===== config.mk =====
export PLATFORM = ihp-sg13g2
export DESIGN_NAME = periph_gpio_apb
export DESIGN_NICKNAME = d
export VERILOG_FILES = /design/src/rtl/periph_gpio_pkg.sv /design/src/rtl/periph_gpio_edge.sv /design/src/rtl/periph_gpio_apb.sv
export SDC_FILE = /design/constraint.sdc
export NUM_CORES = 1
export LEC_CHECK = 0
export BUFFER_PORTS_ARGS = -buffer_cell sg13g2_buf_2
export CORE_MARGIN = 20
export CORE_UTILIZATION = 35
export CTS_CLUSTER_SIZE = 4
export DETAILED_ROUTE_END_ITERATION = 10
export SYNTH_ARGS = -nofsm -noshare
export SYNTH_HDL_FRONTEND = slang
export SYNTH_HIERARCHICAL = 1
export SYNTH_SLANG_ARGS = --single-unit

===== constraint.sdc =====
create_clock -name pclk -period 2.21 [get_ports pclk]
set_input_delay 0 -clock pclk [delete_from_list [all_inputs] [get_ports pclk]]
set_output_delay 0 -clock pclk [all_outputs]
set_load 0.02 [all_outputs]

===== src/rtl/periph_gpio_pkg.sv =====
// Shared register map and helpers for the APB GPIO controller.
// Offsets are byte addresses; reg_idx_e is the paddr[4:2] word index.
package periph_gpio_pkg;

  localparam int GPIO_MAX = 32;

  localparam logic [7:0] OFF_DOUT     = 8'h00;
  localparam logic [7:0] OFF_OE       = 8'h04;
  localparam logic [7:0] OFF_DIN      = 8'h08;
  localparam logic [7:0] OFF_IRQ_EN   = 8'h0C;
  localparam logic [7:0] OFF_RISE_EN  = 8'h10;
  localparam logic [7:0] OFF_FALL_EN  = 8'h14;
  localparam logic [7:0] OFF_IRQ_STAT = 8'h18;
  localparam logic [7:0] OFF_UNMAPPED = 8'h1C;

  typedef enum logic [2:0] {
    REG_DOUT     = 3'd0,
    REG_OE       = 3'd1,
    REG_DIN      = 3'd2,
    REG_IRQ_EN   = 3'd3,
    REG_RISE_EN  = 3'd4,
    REG_FALL_EN  = 3'd5,
    REG_IRQ_STAT = 3'd6,
    REG_UNMAPPED = 3'd7
  } reg_idx_e;

  // Expand the four byte strobes into a 32-bit bit mask.
  function automatic logic [31:0] strb_mask(input logic [3:0] strb);
    logic [31:0] m;
    for (int b = 0; b < 4; b++) begin
      m[b*8 +: 8] = {8{strb[b]}};
    end
    return m;
  endfunction

endpackage


===== src/rtl/periph_gpio_edge.sv =====
// Two-flop input synchroniser plus per-bit rise/fall detection.
// Synchronised value is exported as DIN; edges are gated by their enables.
module periph_gpio_edge #(
  parameter int GPIO = 32
) (
  input  logic            pclk,
  input  logic            preset_n,
  input  logic [GPIO-1:0] gpio_i,
  input  logic [GPIO-1:0] rise_en,
  input  logic [GPIO-1:0] fall_en,
  output logic [GPIO-1:0] din,
  output logic [GPIO-1:0] rise,
  output logic [GPIO-1:0] fall
);

  logic [GPIO-1:0] sync_p0;
  logic [GPIO-1:0] sync_p1;
  logic [GPIO-1:0] prev_p2;

  always_ff @(posedge pclk or negedge preset_n) begin
    if (!preset_n) begin
      sync_p0 <= '0;
      sync_p1 <= '0;
      prev_p2 <= '0;
    end else begin
      // p0: metastability capture, p1: stable sample, p2: previous stable sample
      sync_p0 <= gpio_i;
      sync_p1 <= sync_p0;
      prev_p2 <= sync_p1;
    end
  end

  assign din  = sync_p1;
  assign rise =  sync_p1 & ~prev_p2 & rise_en;
  assign fall = ~sync_p1 &  prev_p2 & fall_en;

endmodule


===== src/rtl/periph_gpio_apb.sv =====
// Zero-wait APB4 GPIO controller: register file, byte-strobed writes,
// W1C edge status and a registered level interrupt.
module periph_gpio_apb
  import periph_gpio_pkg::*;
#(
  parameter int GPIO = 32,
  parameter int ADDR = 16,
  parameter int DATA = 32
) (
  input  logic              pclk,
  input  logic              preset_n,
  input  logic              psel,
  input  logic              penable,
  input  logic [2:0]        pprot,
  input  logic [ADDR-1:0]   paddr,
  input  logic              pwrite,
  input  logic [DATA-1:0]   pwdata,
  input  logic [DATA/8-1:0] pstrb,
  output logic [DATA-1:0]   prdata,
  output logic              pready,
  output logic              pslverr,
  input  logic [GPIO-1:0]   gpio_i,
  output logic [GPIO-1:0]   gpio_o,
  output logic [GPIO-1:0]   gpio_e,
  output logic              irq
);

  logic [GPIO-1:0] dout_q, oe_q, irq_en_q, rise_en_q, fall_en_q, stat_q;
  logic            irq_q;
  logic [GPIO-1:0] din, rise, fall;
  logic [GPIO-1:0] wmask, wdata, w1c;
  logic [DATA-1:0] bmask, rdata;
  logic            access, wr_en, rd_en;
  reg_idx_e        idx;

  function automatic logic [GPIO-1:0] merge(input logic [GPIO-1:0] cur,
                                            input logic [GPIO-1:0] nxt,
                                            input logic [GPIO-1:0] msk);
    return (cur & ~msk) | (nxt & msk);
  endfunction

  assign access = psel & penable;
  assign wr_en  = access & pwrite;
  assign rd_en  = access & ~pwrite;
  assign idx    = reg_idx_e'(paddr[4:2]);
  assign bmask  = strb_mask(pstrb);
  assign wmask  = bmask[GPIO-1:0];
  assign wdata  = pwdata[GPIO-1:0];
  assign w1c    = (wr_en && idx == REG_IRQ_STAT) ? (wdata & wmask) : '0;

  logic unused_ok;
  assign unused_ok = ^{pprot, paddr, pwdata, bmask};

  periph_gpio_edge #(.GPIO(GPIO)) u_edge (
    .pclk     (pclk),
    .preset_n (preset_n),
    .gpio_i   (gpio_i),
    .rise_en  (rise_en_q),
    .fall_en  (fall_en_q),
    .din      (din),
    .rise     (rise),
    .fall     (fall)
  );

  always_ff @(posedge pclk or negedge preset_n) begin
    if (!preset_n) begin
      dout_q    <= '0;
      oe_q      <= '0;
      irq_en_q  <= '0;
      rise_en_q <= '0;
      fall_en_q <= '0;
      stat_q    <= '0;
      irq_q     <= 1'b0;
    end else begin
      if (wr_en) begin
        case (idx)
          REG_DOUT:    dout_q    <= merge(dout_q, wdata, wmask);
          REG_OE:      oe_q      <= merge(oe_q, wdata, wmask);
          REG_IRQ_EN:  irq_en_q  <= merge(irq_en_q, wdata, wmask);
          REG_RISE_EN: rise_en_q <= merge(rise_en_q, wdata, wmask);
          REG_FALL_EN: fall_en_q <= merge(fall_en_q, wdata, wmask);
          default: ;
        endcase
      end
      // A fresh edge overrides a clear landing in the same cycle
      stat_q <= (stat_q & ~w1c) | rise | fall;
      irq_q  <= |(stat_q & irq_en_q);
    end
  end

  always_comb begin
    rdata = '0;
    if (rd_en) begin
      case (idx)
        REG_DOUT:     rdata = DATA'(dout_q);
        REG_OE:       rdata = DATA'(oe_q);
        REG_DIN:      rdata = DATA'(din);
        REG_IRQ_EN:   rdata = DATA'(irq_en_q);
        REG_RISE_EN:  rdata = DATA'(rise_en_q);
        REG_FALL_EN:  rdata = DATA'(fall_en_q);
        REG_IRQ_STAT: rdata = DATA'(stat_q);
        default:      rdata = '0;
      endcase
    end
  end

  assign prdata  = rdata;
  assign pslverr = access & (idx == REG_UNMAPPED);
  assign pready  = 1'b1;
  assign gpio_o  = dout_q;
  assign gpio_e  = oe_q;
  assign irq     = irq_q;

endmodule


==> impl_summary.md, run 1 <==
Setup path
Setup slack on the worst reg-to-reg path comes out at 1.28 ns. The arrival time at the worst endpoint is roughly 1.6 ns. The critical path's top delay family is buffers and inverters. In this design, the critical path's most frequently occurring cell is sg13g2_buf_1. The number of cells on the critical path is 9. The critical path goes through buf_2, buf_1, buf_1, buf_1, buf_1, mux4_1, nor2_1, nor3_1, buf_2. The cell with the largest stage delay on the worst path is sg13g2_buf_1. In this run the worst path has a maximum fanout of 8. The critical path startpoint category is an input pin. Data on the critical path is required at its endpoint by 2.21 ns. The type of the worst setup path is in2out. Together, buffers and inverters on the worst path number 6. For this run, the slowest stage of the critical path takes 0.28 ns.

The type of element capturing the critical path is a primary output. The depth of the most critical reg-to-reg path is 3.

Timing
The max-slew violation count is 0. Clock skew on the completed layout was measured at 0.008116 ns. The worst slew slack as a fraction of its limit is roughly 75%. Counting I/O delays and the setup requirement, the final critical path takes 1.581 ns. The pin slew with the least headroom to its limit is 0.6225 ns.

The setup TNS is 0 ns. Setup violations remaining at the end of the flow were counted as 0. Setup repair after global routing left no endpoint under its margin.

The max-fanout violation count is 1. Timing would allow up to 0.6323 GHz. The number of hold violations in the final report is 0. Dividing the final minimum period by the clock period gives 71.56%.

Cells and area
Compared with the post-synthesis result, the final layout area differs by 29.90%. The area of all placed cells without fillers is just over 30000 µm². The post-route netlist has between 20% and 30% of its cells at a drive strength greater than 1. The number of nets in the finished design is about 1500.

The number of antenna cells inserted is 0. Cells fill 46.12% of the core in the end.

Power
The clock network is responsible for about half of the overall power. Sequential cells burn 44.9% of the power. The total power of the final layout is 17.63 mW. The switching part of the total power is 17.45%. In this run the power density over the cells is 572.7 nW/µm². The share of total power in combinational logic is 6.7%. The internal power consumption is 14.55 mW.

The worst IR drop on VDD is 0.008397 V. For this design the total switching power over the nets is 3.077 mW. The leakage dissipation is 2535 nW.

Synth
Synthesis instantiated 34 different standard cells from the library. The average cell area after synthesis is 23.91 µm². In the post-synthesis netlist, the biggest area contributors are sg13g2_dfrbpq_1, sg13g2_mux2_1, sg13g2_mux4_1. Sequential cells were found to cover between 50 and 60% of the synthesized design area. The mapped netlist covers 23700 µm². In the post-synthesis netlist, the cell with the most instances is sg13g2_dfrbpq_1. Synthesis handed over a netlist of about 1000 instances. The biggest area contributor in the post-synthesis netlist is sg13g2_dfrbpq_1. Synthesis inferred 289 register bits. Counting every net in the synthesized netlist gives about 1100. Counting instances in the post-synthesis netlist gives the leading cell types as sg13g2_dfrbpq_1, sg13g2_mux2_1, sg13g2_inv_1. Of the post-synthesis cell area, the dominant cell type holds 59.75%. The total of warnings raised by yosys is 4. For this run, the leading register cell type out of synthesis is sg13g2_dfrbpq_1.

Detailed routing
In the routed design, unresolved DRC markers number 0. The routed length on Metal2 is 27820 µm. The detailed-route wire length per cell is 39.56 µm.

The remaining antenna violation count after routing is 0. The total detailed-routing wirelength is 54160 µm. The initial detailed-routing violation count is 401.

In the detailed route, the total length drawn on Metal3 is roughly 26000 µm. The routed design uses 607 µm of Metal4 wire. The via count is 8786. The detailed-router iteration count before antenna repair is 4. The post-detailed-route via-to-cell ratio is around 6.4.

Global routing
The number of global-route vias before repair is 9588. The global-route usage over all layers is 7.841%. Entering global routing, the biggest net connects 17 pins. Global routing finished with a remaining overflow of 0.

The first-pass GRT wire length is a little under 80000 µm. The initial antenna violation count is 0.

Die
Row generation in the floorplan step produced 68 rows. The starting density of the core is 35.50%. In this run the count of I/O pins placed on the die edge is 191. The floorplan step defined a die boundary enclosing 90120 µm². Measured along the y axis, the die boundary spans 300.2 µm. The area inside the core boundary is 66750 µm². The die span in x is 300.2 µm. During tapcell insertion the tool placed 0 well taps.

Worst hold path
The count of cells along the worst hold path is 3. The path class of the tightest hold or removal check is in2reg.

Placed design
Once placement finished, the instance area stood at roughly 25000 µm². The placer's final routability congestion estimate is 0.5341. The number of buffers inserted by port buffering is 173. Detailed placement ended at an HPWL of 40680 µm.

Clock tree
Buffers inserted during clock tree synthesis total 90. Counting every sink on the clock net gives 289. At the later pin of the worst-skew pair, clock insertion delay measures 0.40 ns. The maximum count of clock buffers along a single path is 3.

The tree is rooted in a sg13g2_buf_8. The H-tree was split into 4 levels. The quantity of gates resized following cts is 0. The CTS tree is done.

The clock transition at the registers of the reported paths is around 0.020 ns.

Job
The number of violations of the max-capacitance limit is 0.

Status
The final reports fail on fanout limit. The run finished, with violations left.
## area by class of cell
type | count | area (µm²)
Multi-Input combinational cell | 543 | 8112
Clock buffer | 97 | 4378
Timing Repair Buffer | 336 | 3393
Fill cell | 3670 | 35970
Inverter | 101 | 720.3
Sequential cell | 289 | 14160
Tie cell | 1 | 7.258
Clock inverter | 2 | 12.70
## power by group through the flow
| stage | clock network (mW) | registers [mW] | logic (mW) |
|---|---|---|---|
| after floorplan | 0 | 7.93 | 0.591 |
| after global placement | 0 | 7.95 | 1.08 |
| after detailed placement | 0 | 7.96 | 1.09 |
| after CTS | 8.58 | 7.92 | 1.18 |
| after global routing | 8.82 | 7.97 | 1.27 |
| final | 8.54 | 7.92 | 1.17 |
## state kept, by name, summed over array words and instances (netlist names)
name / cells
irq: 1
gpio_e: 32
irq_en_q: 32
stat_q: 32
u_edge/sync_p0: 32
gpio_o: 32
rise_en_q: 32
fall_en_q: 32
u_edge/prev_p2: 32
u_edge/din: 32
## worst min-delay path, cell delays in order
cell            delay, ns
sg13g2_buf_2         0.10
sg13g2_nand2_2       0.14
sg13g2_mux2_1        0.13
## placed cells by master, fill, tap and decap left out, types with 5 or more instances in the layout
cell,netlist,final
sg13g2_buf_16,0,96
sg13g2_inv_4,31,31
sg13g2_buf_2,24,177
sg13g2_nor2b_1,6,6
sg13g2_nor3_1,25,25
sg13g2_or3_1,32,32
sg13g2_dfrbpq_1,289,289
sg13g2_a21oi_1,41,41
sg13g2_a22oi_1,35,35
sg13g2_a221oi_1,27,27
sg13g2_nand2_1,10,10
sg13g2_inv_1,69,70
sg13g2_nand2_2,9,9
sg13g2_nand3b_1,5,5
sg13g2_nand4_1,5,5
sg13g2_and3_1,31,31
sg13g2_nor3_2,37,37
sg13g2_and2_1,6,6
sg13g2_dlygate4sd3_1,0,68
sg13g2_mux2_1,202,202
sg13g2_nor2_1,27,27
sg13g2_o21ai_1,5,5
sg13g2_buf_1,11,90
sg13g2_or2_1,8,8
sg13g2_mux4_1,21,21
## metrics by stage
step | std cells | hold slack, ns | setup slack (ns)
after floorplan | 991 | 0.03223 | 1.348
after global placement | 1202 | 0.09151 | 0.6176
after detailed placement | 1202 | 0.09095 | 0.6074
after CTS | 1369 | 0.005068 | 0.6046
after global routing | 1369 | 0.01197 | 0.5000
final | 1369 | 0.03833 | 0.6286
## what timing repair did
item | in CTS | in global routing
setup endpoints to repair | 0 | 0
hold buffers | 68 | 0
hold endpoints to repair | 224 | 0
setup buffers | 0 | 0
## per-layer routing
layer | up-vias | GRT usage [%] | part of all wire [%]
Metal1 | 4555 | - | -
Metal2 | 4139 | 18.24 | 51
Metal3 | 92 | 13.56 | 48
Metal4 | 0 | 0 | 1.1
Metal5 | - | 0 | 0
## cell families after synthesis
group / count (synthesis) / synth area share, %
DFF: 289 / 59.75
muxes: 223 / 18.84
and+or+nand+nor: 209 / 10.21
buffers and inverters: 158 / 5.988
AOI/OAI and AO/OA: 111 / 5.178
other: 1 / 0.03063
## path summary, 6_finish.rpt
path,start,endpoint
worst min register to register,u_edge/sync_p0[28],u_edge/din[28]
max in group asynchronous,preset_n,gpio_o[14]
min in group asynchronous,preset_n,u_edge/din[7]
worst max register to register,irq_en_q[20],irq
worst min-delay path,pstrb[0],gpio_o[4]
worst max-delay path,paddr[4],prdata[7]
No activity file was read; power rests on OpenSTA's default activity.
==> run 2, diff against run 1 <==
--- a/config.mk
+++ b/config.mk
@@ -5,6 +5,7 @@
 export SDC_FILE = /design/constraint.sdc
 export NUM_CORES = 1
 export LEC_CHECK = 0
+export ABC_AREA = 1
 export BUFFER_PORTS_ARGS = -buffer_cell sg13g2_buf_2
 export CORE_MARGIN = 20
 export CORE_UTILIZATION = 35
==> constraint.sdc (replaced) <==
create_clock -name pclk -period 1.28 [get_ports pclk]
set_input_delay 0 -clock pclk [delete_from_list [all_inputs] [get_ports pclk]]
set_output_delay 0 -clock pclk [all_outputs]
set_load 0.02 [all_outputs]
==> impl_summary.md, run 2 <==
Global routing
The first-pass GRT wire length is 92760 µm (+18%). The initial antenna violation count is 0 (unchanged). The number of global-route vias before repair is 12360 (+29%).

The aggregate global routing overflow is 0 (unchanged). The maximum number of pins on one net before global-route repair was 17 (unchanged). The global-route usage over all layers is 8.637% (+0.80 points).

Timing
The largest clock skew in the final design is 0.006141 ns (-0.001975 ns). The final critical path takes up around 92% of the cycle. Setup repair after global routing left no endpoint under its margin. The worst slew slack as a fraction of its limit is 88.00% (+13 points). The maximum operating frequency is 0.8448 GHz. The max-fanout violation count was 1 (unchanged). The pin slew with the least headroom to its limit is 0.3010 ns (-0.3215 ns).

The setup TNS is 0 ns (unchanged). The final critical path time including I/O delays and setup is 1.184 ns. The number of hold violations in the final report is 0 (unchanged). The max-slew violation count is 0 (unchanged). The number of setup violations in the final report is 0 (unchanged).

Detailed routing
The number of remaining DRC errors is 0 (unchanged). The total detailed-routing wirelength is 62470 µm (+15%). The initial detailed-routing violation count is 739 (+84%).

The remaining antenna violation count after routing is 0 (unchanged). The post-detailed-route via-to-cell ratio is 5.930 (-7.6%). The via count came to 12160 (+38%).

The detailed-router iteration count before antenna repair is 5 (+1). The detailed-route wire length per cell is 30.46 µm (-23%).

Placed design
The placed cell count is 1877 (+56%). The number of buffers inserted by port buffering is 173 (unchanged). The placer's final routability congestion estimate was 0.5113 (-4.3%). The detailed-placement wirelength estimate is 47920 µm (+18%).

Die
The number of placement rows is 69 (+1.5%). The I/O pin count is 191 (unchanged). The die span in x was 306.8 µm (+2.2%).

The total number of tap cells came to 0 (unchanged). The starting density of the core is 35.85% (+0.35 points). The area inside the core boundary is 69480 µm² (+4.1%).

The total die area is 94110 µm² (+4.4%). The floorplan die height is 306.8 µm (+2.2%).

Synth
The synthesized netlist net count is 1666 (+54%). The cell type with the highest aggregate area in the netlist is sg13g2_dfrbpq_1. The total of warnings raised by yosys came to 4 (unchanged). The most frequently used cell type in the post-synthesis netlist is sg13g2_nand2_1. The post-synthesis share of cell area spent on xor and xnor gates came to 0% (unchanged). The fraction of the mapped netlist area in compound gates is 8.413% (+3.2 points). The mux share of post-synthesis cell area came to 0% (-19 points). The area of the mapped netlist is 24910 µm² (+5.1%).

By area, the combinational part of the netlist is dominated by simple AND/OR/NAND/NOR gates. The simple-gate share of the synthesized area is 27.87% (+18 points). The number of distinct library cells after synthesis is 21 (-38%).

The area fraction of the dominant cell type after synthesis came to 56.84% (-2.9 points). After synthesis, the most frequently instantiated cells are sg13g2_nand2_1, sg13g2_dfrbpq_1, sg13g2_o21ai_1. By area the synthesized netlist is led by sg13g2_dfrbpq_1, sg13g2_nand2_1, sg13g2_o21ai_1. The synthesis-stage register bit count is 289 (unchanged).

The average cell area after synthesis was 15.82 µm² (-34%). The number of instances in the synthesized netlist is 1574 (+59%). The most used flip-flop cell after synthesis is sg13g2_dfrbpq_1.

The share of the yosys chip area belonging to registers came to 56.84% (-2.9 points).

Status
The flow ran to the end, but the final reports show violations. The checks that failed: fanout limit.

Setup path
The arrival time at the worst endpoint is 1.18 ns (-0.40 ns). The delay of the slowest critical-path stage is 0.17 ns (-0.11 ns). On the critical path, the stage with the largest delay is an instance of sg13g2_buf_1. The endpoint of the lowest-slack register-to-register path is irq. The slack of the worst reg-to-reg path is 0.44 ns (-0.84 ns).

The worst register-to-register path begins at irq_en_q[24]. The count of buffer and inverter cells on the critical path is 6 (unchanged). In this design, the critical path's most frequently occurring cell is sg13g2_buf_2. The critical path's top delay family is buffers and inverters. The type of the worst setup path is in2out. The worst setup path is launched from an input pin.

The required time reported for the critical path endpoint is 1.28 ns (-0.93 ns). The depth of the most critical reg-to-reg path is 6 (+3). The type of element capturing the critical path is a primary output. Traced cell by cell, the critical path runs through buf_2, buf_2, buf_2, buf_2, buf_1, nand3_1, nand2_1, nor2b_1, a21oi_1, buf_2.

The maximum net fanout on the critical path is 8 (unchanged).

Worst hold path
The path class of the tightest hold or removal check is in2async.

Clock tree
The clock root buffer master is sg13g2_buf_8. The CTS tree is done. The latest clock arrival within the worst-skew pair was 0.41 ns (about the same). The post-CTS setup-driven buffer insertion count is 0 (unchanged). The CTS buffer count is 90 (unchanged).

The number of H-tree levels is 4 (unchanged). The clock transition at the registers of the reported paths is 0.02 ns (about the same). The number of clock sinks is 289 (unchanged). The maximum count of clock buffers along a single path is 3 (unchanged).

Cells and area
The share of layout cells above drive strength 1 came to 25.30% (-0.85 points). The most frequent standard cell in the layout excluding fill and tap cells is sg13g2_nand2_1. Leaving out fill and tap cells, the most frequent cells in the layout are sg13g2_nand2_1, sg13g2_dfrbpq_1, sg13g2_buf_2, sg13g2_o21ai_1, sg13g2_nand3_1. The non-filler instance count after layout is 2051 (+50%).

The layout overhead on the synthesized area is 33.01%. The number of nets in the finished design was 2136 (+47%). The number of antenna cells inserted is 0 (unchanged).

Power
The leakage dissipation is 2544 nW (+0.35%). The areal power density over the cells is 917.7 nW/µm² (+60%). The worst IR drop on VDD is 0.03691 V (+340%).

Job
The number of violations of the max-capacitance limit was 0 (unchanged).
## run 2: cell types whose count changed after synthesis, moves of 27 or more
cell | previous run | this run
sg13g2_nand3_1 | 0 | 128
sg13g2_nor2b_2 | 0 | 65
sg13g2_mux2_1 | 202 | 0
sg13g2_and3_1 | 31 | 0
sg13g2_inv_2 | 1 | 65
sg13g2_nand2_1 | 10 | 514
sg13g2_inv_4 | 31 | 2
sg13g2_a22oi_1 | 35 | 0
sg13g2_nor2_1 | 27 | 94
sg13g2_or3_1 | 32 | 0
sg13g2_a221oi_1 | 27 | 0
sg13g2_o21ai_1 | 5 | 199
sg13g2_nor3_2 | 37 | 0
sg13g2_buf_1 | 11 | 39
## run 2: how the worst max path moves through the flow
stage / startpoint / end / cells past startpoint
finish: paddr[4] / prdata[12] / 10
global route: gpio_o[8] / prdata[8] / 5
CTS: paddr[4] / prdata[5] / 9
detailed placement: paddr[4] / stat_q[22] / 8
global placement: paddr[4] / prdata[4] / 9
floorplan: paddr[3] / gpio_o[29] / 9
## run 2: layout make-up
class | instances | area (µm²)
clock buffers | 97 | 4378
multi-input cells | 1087 | 9041
fillers | 4002 | 36350
tie cells | 1 | 7.258
clock inverters | 2 | 12.70
flip-flops and latches | 289 | 14160
repair buffers | 459 | 4759
inverters | 116 | 772.9
## run 2: cells by family after synthesis
| group | count (synthesis) |
|---|---|
| buffers and inverters | 197 |
| AO/OA/AOI/OAI | 231 |
| flip-flops | 289 |
| other | 1 |
| AND/OR/NAND/NOR | 856 |
## run 2: stage by stage
| step | hold slack (ns) | instance area (µm²) | power (mW) | util [%] | setup slack (ns) |
|---|---|---|---|---|---|
| finish | 0.01006 | 33130 | 30.40 | 47.68 | 0.09633 |
| global route | 0.01529 | 33130 | 31.18 | 47.68 | 0.006426 |
| CTS | 0.02017 | 33120 | 30.49 | 47.66 | 0.02361 |
| detailed placement | 0.09131 | 27500 | 15.59 | 39.58 | 0.03235 |
| global placement | 0.09164 | 27500 | 15.54 | 39.58 | 0.04562 |
| floorplan | 0.03223 | 24910 | 14.59 | - | 0.4156 |
## run 2: power breakdown
| group | internal, mW | switching [mW] |
|---|---|---|
| clock | 10.9 | 3.84 |
| combinational | 0.867 | 1.18 |
| sequential | 13.2 | 0.463 |
| total | 24.9 | 5.48 |
## run 2: timing repair
action | in CTS | in global routing
hold buffers | 75 | 0
setup endpoints to repair | 0 | 13
gates resized for setup | 0 | 5
hold endpoints to repair | 224 | 0
## run 2: routing by layer
layer | GRT usage, % | wire, µm | vias up
Metal2 | 21.52 | 33060 | 5698
Metal5 | 0 | 0 | -
Metal1 | - | - | 6194
Metal4 | 0.1228 | 1868 | 0
Metal3 | 13.71 | 27540 | 271
==> run 3, diff against run 2 <==
--- a/config.mk
+++ b/config.mk
@@ -11,6 +11,8 @@
 export CORE_UTILIZATION = 35
 export CTS_CLUSTER_SIZE = 4
 export DETAILED_ROUTE_END_ITERATION = 10
+export HOLD_SLACK_MARGIN = 0.03
+export REMOVE_ABC_BUFFERS = 1
 export SYNTH_ARGS = -nofsm -noshare
 export SYNTH_HDL_FRONTEND = slang
 export SYNTH_HIERARCHICAL = 1
==> impl_summary.md, run 3 (synthesis results as in run 2) <==
Clock tree
The maximum count of clock buffers along a single path is 3 (unchanged). The clock root buffer master is sg13g2_buf_8. TritonCTS built the clock tree. The number of clock sinks was 289 (unchanged). The number of H-tree levels came to 4 (unchanged). The clock transition at the registers of the reported paths is 0.02 ns (about the same). The latest clock arrival within the worst-skew pair was 0.40 ns (about the same).

The CTS buffer count is 90 (unchanged).

Placed design
The detailed-placement wirelength estimate is 46490 µm (-3.0%). The number of buffers inserted by port buffering came to 173 (unchanged). The minimum setup slack after placement is -0.03552 ns (-0.06787 ns). The placer's final routability congestion estimate is 0.5257 (+2.8%).

Power
The leakage dissipation is 2552 nW (+0.32%). The areal power density over the cells was 915.7 nW/µm² (-0.21%). The internal power consumption is 24.95 mW (about the same). The share of power burned in registers is 44.7% (about the same). The switching power is 5.480 mW (about the same). The worst IR drop on VDD is 0.01561 V (-58%). The share of total power in combinational logic is 6.8% (about the same). The part of the total power dissipated in the clock network came to 48.5% (about the same).

The switching part of the total power was 18.01% (about the same).

Cells and area
The share of layout cells above drive strength 1 is 24.71% (-0.60 points). The number of antenna cells inserted is 0 (unchanged). The top cell types in the final layout, fill and taps aside, are sg13g2_nand2_1, sg13g2_dfrbpq_1, sg13g2_buf_2, sg13g2_o21ai_1, sg13g2_nand3_1.

The most frequent standard cell in the layout excluding fill and tap cells is sg13g2_nand2_1. The number of nets in the finished design is 2133 (-0.14%). The final design utilization was 47.83% (+0.15 points).

The area growth from synthesis to layout is 33.42%. The number of fill cells in the layout was 3962 (-1.0%).

Setup path
STA classifies the critical path startpoint as an input pin. The required time reported for the critical path endpoint is 1.28 ns (about the same). The type of the worst setup path is in2out. The delay of the slowest critical-path stage came to 0.21 ns (+0.04 ns).

On the critical path, the stage with the largest delay is an instance of sg13g2_buf_1. On the critical path the largest part of the delay comes from buffers and inverters. The count of buffer and inverter cells on the critical path is 5 (-1). The slack of the worst reg-to-reg path is 0.39 ns (-0.05 ns). In this run the critical register-to-register path is launched from irq_en_q[29]. The arrival time at the worst endpoint came to 1.17 ns (about the same).

STA classifies the critical path endpoint as a primary output. The maximum net fanout on the critical path is 8 (unchanged). Walking the worst path, the cells encountered are buf_2, buf_4, buf_1, buf_1, nand3_1, nand2_1, nor2b_1, a21oi_1, buf_2. The critical path starts at paddr[4].

Detailed routing
The initial detailed-routing violation count is 532 (-28%). The detailed-router iteration count before antenna repair is 5 (unchanged). The via count is 11960 (-1.7%). The remaining antenna violation count after routing came to 0 (unchanged). The post-detailed-route via-to-cell ratio came to 5.838 (-1.5%). The total detailed-routing wirelength came to 61220 µm (-2.0%). The number of remaining DRC errors is 0 (unchanged). The detailed-route wire length per cell is 29.89 µm (-1.9%).

Global routing
The number of global-route vias before repair is 12280 (-0.72%). The aggregate global routing overflow is 0 (unchanged). The global-route usage over all layers is 8.421% (-0.22 points). The maximum number of pins on one net before global-route repair is 17 (unchanged). The initial antenna violation count is 0 (unchanged). The first-pass GRT wire length is 90580 µm (-2.3%).

Job
The number of violations of the max-capacitance limit is 0 (unchanged).

Timing
The maximum operating frequency is 0.8572 GHz (+1.5%). The max-fanout violation count was 1 (unchanged). The worst slew slack as a fraction of its limit is 88.99% (+0.99 points).

The number of hold violations in the final report is 0 (unchanged). The max-slew violation count came to 0 (unchanged). The number of setup violations in the final report was 0 (unchanged).

The smallest setup slack after layout came to 0.1134 ns (+0.01703 ns). Setup repair after global routing left no endpoint under its margin. The final period utilization is 91.14% (-1.3 points). The worst-case hold slack came to 0.05254 ns (+0.04248 ns). The final critical path time including I/O delays and setup is 1.167 ns (-0.01703 ns). The pin slew with the least headroom to its limit was 0.2762 ns (-0.02485 ns). The largest clock skew in the final design is 0.005561 ns (-0.0005800 ns).

Die
The number of placement rows was 69 (unchanged). The area inside the core boundary was 69480 µm² (unchanged). The floorplan die height is 306.8 µm (unchanged).

The total number of tap cells is 0 (unchanged). The total die area is 94110 µm² (unchanged). The I/O pin count is 191 (unchanged). The starting density of the core is 35.85% (unchanged).

The die span in x came to 306.8 µm (unchanged).

Worst hold path
The worst hold path belongs to the class in2async.

Status
The checks that failed: fanout limit. The run finished, with violations left.
==> run 3: cell types whose count changed in the layout (fill, tap and decap cells not counted), sizes merged <==
cell | previous run | this run
buf | 481 | 467
dlygate4sd3 | 75 | 86
==> run 3: worst paths after layout <==
check	depth (start not counted)	end
max	9	prdata[21]
min	2	u_edge/prev_p2[7]
max reg2reg	6	irq
min reg2reg	0	u_edge/din[27]
max in group asynchronous	6	irq_en_q[13]
min in group pclk	2	u_edge/sync_p0[28]
==> run 3: what timing repair did <==
action / in CTS / in global routing
hold endpoints to repair: 224 / 9
setup buffers: 0 / 0
gates resized for setup: 1 / 5
hold buffers: 77 / 9
endpoints found under the setup margin: 2 / 5
==> run 3: power groups by stage <==
stage / clock, mW / sequential [mW] / combinational [mW]
floorplan: 0 / 13.7 / 0.840
global placement: 0 / 13.7 / 1.86
detailed placement: 0 / 13.7 / 1.91
CTS: 14.8 / 13.6 / 2.07
global route: 15.3 / 13.7 / 2.29
finish: 14.8 / 13.6 / 2.06
==> run 3: through the flow <==
| stage | area (µm²) | TNS [ns] | std cells | power [mW] |
|---|---|---|---|---|
| 2_1_floorplan | 23980 | -49.60 | 1493 | 14.51 |
| 3_3_place_gp | 27400 | 0 | 1860 | 15.53 |
| 3_5_place_dp | 27420 | -0.07671 | 1863 | 15.58 |
| 4_1_cts | 33070 | 0 | 2039 | 30.51 |
| 5_1_grt | 33230 | 0 | 2048 | 31.23 |
| 6_report | 33230 | 0 | 2048 | 30.43 |
==> run 3: area by class of cell <==
| cell class | count | area [µm²] | share of cell area [%] |
|---|---|---|---|
| Sequential cell | 289 | 14160 | 42.60 |
| Clock inverter | 2 | 12.70 | 0.03822 |
| Clock buffer | 97 | 4378 | 13.17 |
| Tie cell | 1 | 7.258 | 0.02184 |
| Multi-Input combinational cell | 1087 | 9038 | 27.19 |
| Timing Repair Buffer | 456 | 4866 | 14.64 |
| Inverter | 116 | 772.9 | 2.326 |
==> run 3: worst reg2reg max path, stage by stage, from the launching register on <==
cell and delay [ns]:
sg13g2_dfrbpq_1 0.20, sg13g2_nand2_1 0.11, sg13g2_nand2_1 0.08, sg13g2_nor2_1 0.06
sg13g2_nand2_1 0.09, sg13g2_nor2_1 0.08, sg13g2_nand2_1 0.13
==> run 3: metal layers <==
layer / wire length [µm] / vias up / global-route usage (%)
Metal1: - / 6196 / -
Metal2: 30930 / 5483 / 19.71
Metal3: 28590 / 276 / 14.29
Metal4: 1686 / 2 / 0.2275
Metal5: 2 / - / 0
